--- config.mk ---
export PLATFORM = ihp-sg13g2
export DESIGN_NAME = simon_seq_gen
export DESIGN_NICKNAME = d
export VERILOG_FILES = /design/src/rtl/simon_seq_gen.sv
export SDC_FILE = /design/constraint.sdc
export NUM_CORES = 1
export LEC_CHECK = 0
export BUFFER_PORTS_ARGS = -buffer_cell sg13g2_buf_4
export CORE_AREA = 20 20 184 187
export CTS_BUF_LIST = sg13g2_buf_4 sg13g2_buf_8 sg13g2_buf_16
export DETAILED_ROUTE_END_ITERATION = 6
export DIE_AREA = 0 0 204 207
export PLACE_DENSITY_LB_ADDON = 0.05
export SLEW_MARGIN = 20
export SYNTH_ARGS = -nofsm -noshare
export SYNTH_HDL_FRONTEND = slang
export SYNTH_SLANG_ARGS = --single-unit
--- constraint.sdc ---
create_clock -name CLOCK_50 -period 1.38 [get_ports CLOCK_50]
set_input_delay 0.276 -clock CLOCK_50 [delete_from_list [all_inputs] [get_ports CLOCK_50]]
set_output_delay 0.276 -clock CLOCK_50 [all_outputs]
set_load 0.05 [all_outputs]
--- src/rtl/simon_seq_gen.sv ---
// Simon-style colour sequence store and player: LFSR-coloured appends, timed LED playback.
// rd_color has 1-cycle latency; requests arriving while busy are dropped.
module simon_seq_gen #(
    parameter int          TICKS   = 25000000,
    parameter logic [15:0] SEED    = 16'hACE1,
    parameter int          MAX_LEN = 32
) (
    input  logic       CLOCK_50,
    input  logic       reset,
    input  logic       append,
    input  logic       play,
    input  logic       clear,
    input  logic [4:0] rd_idx,
    output logic [1:0] rd_color,
    output logic [3:0] led,
    output logic [5:0] len,
    output logic       busy,
    output logic       full,
    output logic       play_done
);

    localparam logic [15:0] SEED_EFF = (SEED == 16'h0000) ? 16'hACE1 : SEED;
    localparam logic [5:0]  CAP      = 6'(MAX_LEN);
    localparam int          TW       = 27;
    localparam logic [TW-1:0] TICKS_M1 = TW'(TICKS - 1);

    typedef enum logic [1:0] {
        S_IDLE,
        S_ON,
        S_OFF,
        S_DONE
    } state_t;

    state_t          state_q, state_d;
    logic [5:0]      len_q, len_d;
    logic [5:0]      idx_q, idx_d;
    logic [TW-1:0]   timer_q, timer_d;
    logic [15:0]     lfsr_q, lfsr_d;
    logic            pend_q, pend_d;
    logic [1:0]      rd_color_q, rd_color_d;
    logic [1:0]      seq_q [32];
    logic [1:0]      seq_d [32];
    logic            full_w;

    assign full_w = (len_q == CAP);

    always_comb begin
        state_d    = state_q;
        len_d      = len_q;
        idx_d      = idx_q;
        timer_d    = timer_q;
        pend_d     = pend_q;
        seq_d      = seq_q;
        lfsr_d     = {lfsr_q[0] ^ lfsr_q[2] ^ lfsr_q[3] ^ lfsr_q[5], lfsr_q[15:1]};
        rd_color_d = seq_q[rd_idx];

        case (state_q)
            S_IDLE: begin
                if (pend_q) begin
                    // play that arrived with an append: start now that the entry is stored
                    pend_d  = 1'b0;
                    state_d = S_ON;
                    idx_d   = 6'd0;
                    timer_d = '0;
                end else if (clear) begin
                    len_d = 6'd0;
                end else if (append && !full_w) begin
                    seq_d[len_q[4:0]] = lfsr_q[1:0];
                    len_d             = len_q + 6'd1;
                    pend_d            = play;
                end else if (play) begin
                    idx_d   = 6'd0;
                    timer_d = '0;
                    state_d = (len_q == 6'd0) ? S_DONE : S_ON;
                end
            end
            S_ON: begin
                if (timer_q == TICKS_M1) begin
                    timer_d = '0;
                    state_d = S_OFF;
                end else begin
                    timer_d = timer_q + 1'b1;
                end
            end
            S_OFF: begin
                if (timer_q == TICKS_M1) begin
                    timer_d = '0;
                    idx_d   = idx_q + 6'd1;
                    state_d = ((idx_q + 6'd1) == len_q) ? S_DONE : S_ON;
                end else begin
                    timer_d = timer_q + 1'b1;
                end
            end
            S_DONE: begin
                state_d = S_IDLE;
            end
            default: begin
                state_d = S_IDLE;
            end
        endcase
    end

    always_ff @(posedge CLOCK_50) begin
        if (reset) begin
            state_q    <= S_IDLE;
            len_q      <= 6'd0;
            idx_q      <= 6'd0;
            timer_q    <= '0;
            lfsr_q     <= SEED_EFF;
            pend_q     <= 1'b0;
            rd_color_q <= 2'd0;
        end else begin
            state_q    <= state_d;
            len_q      <= len_d;
            idx_q      <= idx_d;
            timer_q    <= timer_d;
            lfsr_q     <= lfsr_d;
            pend_q     <= pend_d;
            rd_color_q <= rd_color_d;
        end
    end

    // Sequence storage is not cleared by reset; len alone defines valid entries.
    always_ff @(posedge CLOCK_50) begin
        if (!reset) begin
            seq_q <= seq_d;
        end
    end

    assign led       = (state_q == S_ON) ? (4'b0001 << seq_q[idx_q[4:0]]) : 4'b0000;
    assign rd_color  = rd_color_q;
    assign len       = len_q;
    assign busy      = (state_q != S_IDLE);
    assign full      = full_w;
    assign play_done = (state_q == S_DONE);

endmodule
; ---- After elaboration in Yosys (flattened, before gate mapping)
; Index checks and enable logic that the tools add are counted.
[word_totals]
regBits = 124
in_bits = 10
output_inout_bits = 15
[op_classes]
add_sub_neg = 3
magnitude_cmp = 4
eq_ne = 11
shifts = 1
muxes = 36
n_bitwise = 9
reduce_logical = 15
[op_table]
columns = op, n
row1 = $mux 27, 5
row2 = $bwmux 64, 1
row3 = $pmux 27 s2, 1
row4 = $mux 6, 7
row5 = $add 27x1->27 const B, 1
row6 = $eq 27x25->1 const B, 1
row7 = $mux 2, 13
row8 = $bmux 2 s5, 2
row9 = $ge 6x6->1 const B, 3
row10 = $not 5->6, 3
row11 = $reduce_and 5->1, 3
row12 = $add 6x1->6 const B, 2
row13 = $pmux 6 s2, 1
row14 = $demux 2 s5, 1
row15 = $ne 3x3->1 const B, 3
row16 = $pmux 2 s4, 1
row17 = $reduce_bool 2->1, 4
row18 = $eq 6x6->1, 1
row19 = $eq 6x6->1 const B, 1
row20 = $logic_not 6->1, 1
row21 = $lt 6x1->1 const B, 1
row22 = $eq 2x2->1 const B, 2
row23 = $mux 4, 1
row24 = $ne 2x2->1 const B, 2
row25 = other kinds (11), 18

; ---- Depth between registers and ports, before layout
; Gate-level depths: netlist of the first run.
[depth]
depth_word = 7
mapped_depth = 10

; ---- Worst setup path before layout of the first run
; Ideal clock, no wire load.
[synth_path]
path_kind = register to output
start = register idx_q[0]
end = output port led[0]
t_arrival_ps = 1470
setup_slack_ps = -366
path_stages_with_launch = 9
cell_sequence = dfrbpq_1 buf_2 buf_2 mux4_1 nand2_1 nand4_1 nand4_1 and2_1 nor2b_1
[synth_between]
elab_chain_len = 6
[synth_lines]
columns = element, line_no
row1 = start: declaration, 36  ; logic [5:0] idx_q, idx_d;
row2 = start signal: assignment, 115  ; idx_q <= idx_d;
row3 = $not 5->6 (not written as such), 130  ; assign led = (state_q == S_ON) ? (4'b0001 << seq_q[idx_q[4:0]]) : 4'b0000;
row4 = $bmux 2 s5, 130
row5 = $mux 2 (not written as such) (2 in a row), 130
row6 = $shl 1x2->4, 130
row7 = $mux 4, 130
row8 = end: declaration, 15  ; output logic [3:0] led,
; Every way passes these cells. The select of a mux whose other input is x is not followed.

; ---- Worst setup path in the final report of the first run
[layout_path]
start = register idx_q[0]
end = output port led[2]
; Same word-level chain as after synthesis.

==> impl_metrics.tcl, run 1 <==
set metrics [dict create \
    cts.clk_slew.worst_paths_ns 0.02 \
    die_w_um 204 \
    path_buf_inv 3 \
    cts_tree "built" \
    start_kind "register" \
    dieArea_um2 42200 \
    ir_drop_mv 6.21 \
    ant_nets 0 \
    start_util 0.465 \
    reg2reg_from "timer_q[7]" \
    grt.overflow.total 0 \
    powerDensity_nw_per_um2 671 \
    min_to "rd_color[0]" \
    crit_required_ns 1.10 \
    worstPathCellList "buf_16 > buf_1 > mux4_1 > mux4_1 > mux2_2 > and2_2 > buf_8" \
    synth.distinct_cells 35 \
    rsz0062_at_grt "yes" \
    leakagePower_nw 730 \
    setup_viol 9 \
    cts_sinks 124 \
    routed_wl_um 25300 \
    dr.first_iter.drc_count 332 \
    port_buffers 24 \
    setup_ws_ns -0.482 \
    cts_buffers 49 \
    grt_max_degree 17 \
    cpPeakStageDelay_ns 0.24 \
    wl_per_cell_um 26.2 \
    htreeDepth 5 \
    drv_fanout 1 \
    n_fill_cell 1319 \
    row_count 43 \
    rr_endpoint "timer_q[25]" \
    multi_input_area_um2 6050 \
    antenna_found_initial 0 \
    synth_area_leaders "dfrbpq_1 49%, mux4_1 12%, mux2_1 9.5%, nor2_1 4.0%, buf_1 2.2%" \
    path_delay_family "multiplexers" \
    period_needed_ns 1.86 \
    fmax_mhz 537 \
    crit_start "idx_q[0]" \
    maxCapViolations 0 \
    die_y_um 207 \
    critPathKind "reg2out" \
    antenna_cells 0 \
    skew_ns 0.00717 \
    n_tap_cell 0 \
    max_slew_margin 0.908 \
    slew_violations 0 \
    clockBufferDepth 3 \
    r2r_slack_ns -0.09 \
    synth.ff_latch_count 124 \
    viasPerCell 5.77 \
    yosys_warnings 1 \
    hpwl_um 19600 \
    place_congestion 0.494 \
    drc_errors 0 \
    arrival_ns 1.59 \
    synth_cells 620 \
    finalNonFillerCells 963 \
    syn_to_final_growth_pct 35.5 \
    fin_nets 970 \
    min_delay_path_depth 3 \
    dp.cells 884 \
    tightest_slew_ns 0.231 \
    finalCritPeriodShare 1.35 \
    drive_gt1_frac 0.193 \
    root_buffer "buf_8" \
    ioPinCount 25 \
    path_max_fanout 8 \
    fin_setup_tns_ns -2.15 \
    ys_seq_area_frac 0.491 \
    cts_hold_buf 0 \
    hp-start "rd_idx[3]" \
    drt_first_pass_iters 4 \
    syn_area_per_cell_um2 19.9 \
    syn_area_um2 12400 \
    reg2reg_depth 7 \
    critical_path.slowest_cell "mux4_1" \
    coreArea_um2 26600 \
    grt_first_pass_wirelength_um 38800 \
    synth_top_area_share 0.491 \
    end_kind "output port" \
    crit_path_frequent_cell "mux4_1" \
    hold_path.class "in2reg" \
    clock_latency_ns 0.37 \
    hold_viol_final 0 \
    status "complete, but fails checks" \
    grt_pass1_vias 5737 \
    violations "max-fanout violations, negative setup slack" \
    synth_area_leader_cell "dfrbpq_1" \
    grt_util_all_layers 0.0811 \
    dr_total_vias 5555 \
    final-seq-area_um2 6090 \
]
[area by class of cell]
| type | count | share of cell area |
|---|---|---|
| Multi-Input combinational cell | 431 | 0.361 |
| Inverter | 13 | 0.00455 |
| Tie cell | 124 | 0.0537 |
| Sequential cell | 124 | 0.364 |
| Clock buffer | 49 | 0.0897 |
| Clock inverter | 5 | 0.00162 |
| Timing Repair Buffer | 217 | 0.126 |
[cells by family after synthesis]
kind of cell	share of synthesized area
AO/OA/AOI/OAI	0.0447
XOR/XNOR	0.0329
AND/OR/NAND/NOR	0.177
flip-flops	0.491
multiplexers	0.212
buffers and inverters	0.0408
other	0.000587
[how the worst max path moves through the flow]
stage / end / slack, ns / depth (start not counted)
floorplan: timer_q[17] / -0.03 / 8
global placement: led[0] / -0.09 / 8
detailed placement: led[0] / -0.11 / 8
CTS: led[0] / -0.45 / 8
global route: led[0] / -0.55 / 8
finish: led[2] / -0.48 / 7
[Yosys cell counts, drive strengths merged]
cell type / n
dfrbpq: 124
nor2: 72
mux2: 65
buf: 51
mux4: 38
nand2: 38
a21oi: 27
nand2b: 16
nand4: 16
o21ai: 16
or2: 16
nand3: 15
nor3: 15
and2: 14
xnor2: 14
xor2: 14
inv: 13
nor2b: 12
nor4: 10
a21o: 6
or3: 6
a22oi: 4
nand3b: 4
or4: 4
a221oi: 3
and3: 3
and4: 3
tiehi: 1
[what timing repair did]
item | 4_1_cts | 5_1_grt
pin swaps | 5 | 36
endpoints found under the setup margin | 14 | 77
resized for setup | 13 | 71
setup buffers | 7 | 21
[layout by cell type (no fill, tap or decap), drive strengths merged, types with 10 or more instances in the layout]
master    n
mux4     38
nand3    15
xor2     14
nor4     10
nor2     72
nor2b    12
nand2b   16
mux2     65
o21ai    16
dfrbpq  124
nand4    16
xnor2    14
a21oi    27
nor3     15
and2     14
buf     266
or2      16
tiehi   124
inv      18
nand2    38
[worst register-to-register path, delay by kind of cell (launching register included)]
kind | cells | stage delay [ns]
buffers and inverters | 1 | 0.15
and+or+nand+nor | 5 | 0.84
DFF | 1 | 0.20
xor gates and xnor gates | 1 | 0.15
[stage by stage]
step | power (mW) | instance area [µm²] | hold slack, ns | setup slack [ns] | utilization
final | 11.2 | 16800 | 0.0932 | -0.482 | 0.630
after global routing | 11.6 | 16800 | 0.0614 | -0.551 | 0.630
after CTS | 11.2 | 16300 | 0.0710 | -0.451 | 0.612
after detailed placement | 6.32 | 14600 | 0.257 | -0.113 | 0.549
after global placement | 6.32 | 14600 | 0.251 | -0.0902 | 0.549
after floorplan | 5.95 | 13500 | 0.246 | -0.0282 | -
[flip-flops by register name, indices dropped and copies added, names as in the netlist]
| name | count |
|---|---|
| seq_q | 64 |
| timer_q | 27 |
| lfsr_q | 16 |
| idx_q | 6 |
| len | 6 |
| rd_color | 2 |
| state_q | 2 |
| pend_q | 1 |
[power by group]
group / switching [mW] / total (mW) / internal [mW]
Combinational: 0.760 / 1.37 / 0.612
Clock: 1.37 / 4.82 / 3.44
Sequential: 0.0382 / 5.05 / 5.02
Total: 2.17 / 11.2 / 9.07
[metal layers]
| metal | global-route usage | wire length (µm) | share of wire |
|---|---|---|---|
| Metal5 | 0 | 17 | 0.00067 |
| Metal4 | 0.00393 | 909 | 0.036 |
| Metal3 | 0.120 | 10300 | 0.41 |
| Metal2 | 0.212 | 14100 | 0.56 |
Note: power is estimated with default switching activity, not from simulation.
==> run 2, diff against run 1 <==
- GPL_ROUTABILITY_DRIVEN: unset -> 0
- RECOVER_POWER: unset -> 100
==> run 2 against run 1 <==
The run still ends with max-fanout violations, negative setup slack unresolved. Hold slack improved by 0.00092 ns. Core utilization fell by 0.38 points. Wire length rose by 0.11%. Flip-flop and latch count did not move. Die area did not move. Final cell count did not move. Sequential share of layout area rose by 0.22 points. Critical endpoint unchanged. Largest cell class unchanged.
==> impl_metrics.tcl, run 2 (synthesis gave the netlist of run 1 again) <==
set metrics [dict create \
    status "complete, but fails checks" \
    violations "max-fanout violations, negative setup slack" \
    finalNonFillerCells 963 \
    r2r_slack_ns -0.09 \
    reg2reg_from "timer_q[7]" \
    drt_first_pass_iters 4 \
    end_kind "output port" \
    htreeDepth 5 \
    cts_hold_buf 0 \
    start_kind "register" \
    clockBufferDepth 3 \
    wl_per_cell_um 26.3 \
    viasPerCell 5.75 \
    hp-start "rd_idx[3]" \
    antenna_found_initial 0 \
    maxCapViolations 0 \
    hold_viol_final 0 \
    critical_path.slowest_cell "mux4_1" \
    critPathKind "reg2out" \
    crit_path_frequent_cell "mux4_1" \
    path_max_fanout 8 \
    cpPeakStageDelay_ns 0.24 \
    syn_to_final_growth_pct 34.7 \
    ant_nets 0 \
    antenna_cells 0 \
    fin_hold_ws_ns 0.0941 \
    p_total_mw 11.2 \
    path_delay_family "multiplexers" \
    hold_path.class "in2reg" \
    grt_util_all_layers 0.0811 \
    n_fill_cell 1335 \
    drive_gt1_frac 0.182 \
    root_buffer "buf_8" \
    skew_ns 0.00715 \
    dr_total_vias 5533 \
    grt_first_pass_wirelength_um 38800 \
    powerDensity_nw_per_um2 672 \
    n_tap_cell 0 \
    cts_tree "built" \
    grt_max_degree 17 \
    fin_nets 970 \
    multi_input_area_um2 6040 \
    period_needed_ns 1.86 \
    rr_endpoint "timer_q[25]" \
    ir_drop_mv 6.21 \
    setup_ws_ns -0.476 \
    setup_viol 22 \
    final_cell_mix "161 x buf_1, 124 x tiehi, 113 x dfrbpq_1" \
    die_y_um 207 \
    fmax_mhz 539 \
    hpwl_um 19600 \
    row_count 43 \
    path_buf_inv 3 \
    mostFrequentLayoutCell "buf_1" \
    clock_latency_ns 0.37 \
    slew_violations 0 \
    dpl_cell_area_um2 14600 \
    ioPinCount 25 \
    cts_buffers 49 \
    final-seq-area_um2 6090 \
    routed_wl_um 25300 \
    max_slew_margin 0.902 \
    dieArea_um2 42200 \
    crit_required_ns 1.10 \
    finalCritPeriodShare 1.34 \
    top_regs "seq_q x64, timer_q x27, lfsr_q x16" \
    grt.overflow.total 0 \
    worstPathCellList "buf_16 > buf_1 > mux4_1 > mux4_1 > mux2_2 > and2_2 > buf_8" \
    drv_fanout 1 \
    die_w_um 204 \
    min_delay_path_depth 3 \
    coreArea_um2 26600 \
    cts.clk_slew.worst_paths_ns 0.02 \
    reg2reg_depth 7 \
    grt_pass1_vias 5737 \
    min_to "rd_color[0]" \
    leakagePower_nw 732 \
    rsz0062_at_grt "yes" \
    arrival_ns 1.58 \
    design_area_um2 16700 \
    drc_errors 0 \
    start_util 0.465 \
    tightest_slew_ns 0.246 \
    regMostFlops "seq_q" \
    largest_reg_flops 64 \
    cts_sinks 124 \
    port_buffers 24 \
    dp.cells 884 \
    dr.first_iter.drc_count 327 \
]
[run 2: power by group]
part	switching (mW)	internal [mW]	total, mW
clock	1.38	3.44	4.82
combinational	0.751	0.570	1.32
sequential	0.0357	5.02	5.05
total	2.16	9.03	11.2
[run 2: routing by layer]
layer	vias to the layer above	global-route usage	routed length, µm
Metal5	-	0	23
Metal4	3	0.00393	992
Metal3	115	0.120	10300
Metal2	2498	0.212	14000
Metal1	2917	-	-
[run 2: area by class of cell]
| type | count | share of cell area |
|---|---|---|
| Sequential cell | 124 | 0.366 |
| Clock inverter | 5 | 0.00163 |
| Multi-Input combinational cell | 431 | 0.363 |
| Timing Repair Buffer | 217 | 0.121 |
| Inverter | 13 | 0.00457 |
| Tie cell | 124 | 0.0540 |
| Clock buffer | 49 | 0.0903 |
[run 2: worst max-delay path by stage]
stage / from / to / cells after the start
2_1_floorplan: len[4] / timer_q[17] / 8
3_3_place_gp: idx_q[0] / led[0] / 8
3_5_place_dp: idx_q[0] / led[0] / 8
4_1_cts: idx_q[0] / led[0] / 8
5_1_grt: idx_q[0] / led[0] / 8
6_report: idx_q[0] / led[2] / 7
[run 2: worst reg2reg max path, delay by kind of cell, from the launching register on]
| family | cells | stage delay (ns) |
|---|---|---|
| buf+inv | 1 | 0.14 |
| flops | 1 | 0.20 |
| simple gates | 5 | 0.83 |
| xor+xnor | 1 | 0.15 |
[run 2: per-stage QoR]
| stage | TNS, ns | worst slack (ns) | utilization |
|---|---|---|---|
| global placement | -0.262 | -0.0902 | 0.549 |
| global route | -10.97 | -0.551 | 0.626 |
| floorplan | -0.0783 | -0.0282 | - |
| CTS | -1.77 | -0.451 | 0.612 |
| finish | -2.53 | -0.476 | 0.626 |
| detailed placement | -0.479 | -0.113 | 0.549 |
[run 2: repair_timing]
action / 4_1_cts / 5_1_grt
cloned: 0 / 0
pin swaps: 5 / 36
endpoints found under the setup margin: 14 / 77
gates resized for setup: 13 / 71
setup buffers: 7 / 21
==> run 3, diff against run 2 <==
- CTS_BUF_LIST: sg13g2_buf_4 sg13g2_buf_8 sg13g2_buf_16 -> unset
==> run 3 against run 2 <==
The run still ends with max-fanout violations, negative setup slack unresolved. Register-to-register slack barely moved. Sequential power barely moved. Global-route usage unchanged. Clock skew barely moved. Non-clock buffer count did not move. Critical endpoint unchanged. Highest routed layer unchanged.
==> impl_metrics.tcl, run 3 (synthesis gave the netlist of run 1 again) <==
set metrics [dict create \
    dr.first_iter.drc_count 328 \
    rr_endpoint "timer_q[25]" \
    crit_required_ns 1.10 \
    ioPinCount 25 \
    final-seq-area_um2 6090 \
    multi_input_area_um2 6040 \
    dr_total_vias 5559 \
    cts_buffers 49 \
    end_kind "output port" \
    maxCapViolations 0 \
    grt_util_all_layers 0.0811 \
    p_total_mw 11.2 \
    min_delay_path_depth 3 \
    grt_pass1_vias 5738 \
    start_util 0.465 \
    cts.clk_slew.worst_paths_ns 0.02 \
    crit_path_frequent_cell "mux4_1" \
    dp.cells 884 \
    drive_gt1_frac 0.182 \
    antenna_cells 0 \
    grt.overflow.total 0 \
    post-place-ws_ns -0.113 \
    final_cell_mix "162 x buf_1, 124 x tiehi, 113 x dfrbpq_1" \
    n_fill_cell 1334 \
    min_to "rd_color[0]" \
    htreeDepth 5 \
    reg2reg_depth 7 \
    setup_ws_ns -0.476 \
    drv_fanout 1 \
    slew_violations 0 \
    path_max_fanout 8 \
    fin_nets 970 \
    powerDensity_nw_per_um2 672 \
    die_y_um 207 \
    ant_nets 0 \
    worstPathCellList "buf_16 > buf_1 > mux4_1 > mux4_1 > mux2_2 > and2_2 > buf_8" \
    grt_max_degree 17 \
    max_slew_margin 0.902 \
    start_kind "register" \
    finalCritPeriodShare 1.34 \
    critical_path.slowest_cell "mux4_1" \
    fin_setup_tns_ns -2.54 \
    viasPerCell 5.77 \
    hold_viol_final 0 \
    drc_errors 0 \
    regMostFlops "seq_q" \
    status "complete, but fails checks" \
    coreArea_um2 26600 \
    finalNonFillerCells 963 \
    utilization 0.626 \
    cpPeakStageDelay_ns 0.24 \
    rsz0062_at_grt "yes" \
    cts_tree "built" \
    root_buffer "buf_8" \
    clock_latency_ns 0.37 \
    hpwl_um 19600 \
    setup_viol 22 \
    hp-start "rd_idx[3]" \
    drt_first_pass_iters 4 \
    port_buffers 24 \
    ir_drop_mv 6.19 \
    dieArea_um2 42200 \
    wl_per_cell_um 26.3 \
    largest_reg_flops 64 \
    syn_to_final_growth_pct 34.7 \
    grt_first_pass_wirelength_um 38800 \
    die_w_um 204 \
    arrival_ns 1.58 \
    reg2reg_from "timer_q[7]" \
    clockBufferDepth 3 \
    fmax_mhz 539 \
    cts_sinks 124 \
    cts_hold_buf 0 \
    skew_ns 0.00682 \
    tightest_slew_ns 0.246 \
    top_regs "seq_q x64, timer_q x27, lfsr_q x16" \
    period_needed_ns 1.86 \
    leakagePower_nw 732 \
    critPathKind "reg2out" \
    routed_wl_um 25300 \
    mostFrequentLayoutCell "buf_1" \
    hold_path.class "in2reg" \
    r2r_slack_ns -0.09 \
    violations "max-fanout violations, negative setup slack" \
    antenna_found_initial 0 \
    row_count 43 \
    n_tap_cell 0 \
]
-- run 3: worst max path at each step --
stage                  start     endpoint  slack (ns)  cells after the start
floorplan             len[4]  timer_q[17]       -0.03                      8
global placement    idx_q[0]       led[0]       -0.09                      8
detailed placement  idx_q[0]       led[0]       -0.11                      8
CTS                 idx_q[0]       led[0]       -0.45                      8
global route        idx_q[0]       led[0]       -0.55                      8
finish              idx_q[0]       led[2]       -0.48                      7
-- run 3: power by group --
| group | internal, mW | total, mW | switching [mW] |
|---|---|---|---|
| Clock | 3.45 | 4.82 | 1.37 |
| Combinational | 0.570 | 1.32 | 0.751 |
| Sequential | 5.02 | 5.05 | 0.0356 |
| Total | 9.03 | 11.2 | 2.16 |
-- run 3: stage by stage --
step	area, µm²	hold slack, ns
after floorplan	13500	0.246
after global placement	14600	0.251
after detailed placement	14600	0.257
after CTS	16300	0.0710
after global routing	16700	0.0614
final	16700	0.0957
-- run 3: critical path, delay by kind of cell, from the launching register on --
family	cells	cell delay, ns
DFF	1	0.23
and+or+nand+nor	1	0.11
muxes	3	0.60
buffers and inverters	3	0.28
-- run 3: what timing repair did --
item	in CTS	in global routing
setup buffers	7	21
pin swaps	5	36
setup endpoints to repair	14	77
resized for setup	13	71
-- run 3: routing by layer --
metal   vias to the layer above  global-route usage  wire length, µm
Metal2                     2511               0.212            13900
Metal4                        3             0.00393             1070
Metal3                      125               0.120            10300
Metal5                        -                   0               23
Metal1                     2920                   -                -
-- run 3: final cells by class --
class                      instances  area share
multi-input combinational        431       0.363
tie                              124      0.0540
sequential                       124       0.366
clock buffer                      50      0.0907
clock inverter                     4     0.00131
timing repair buffer             217       0.121
inverter                          13     0.00457
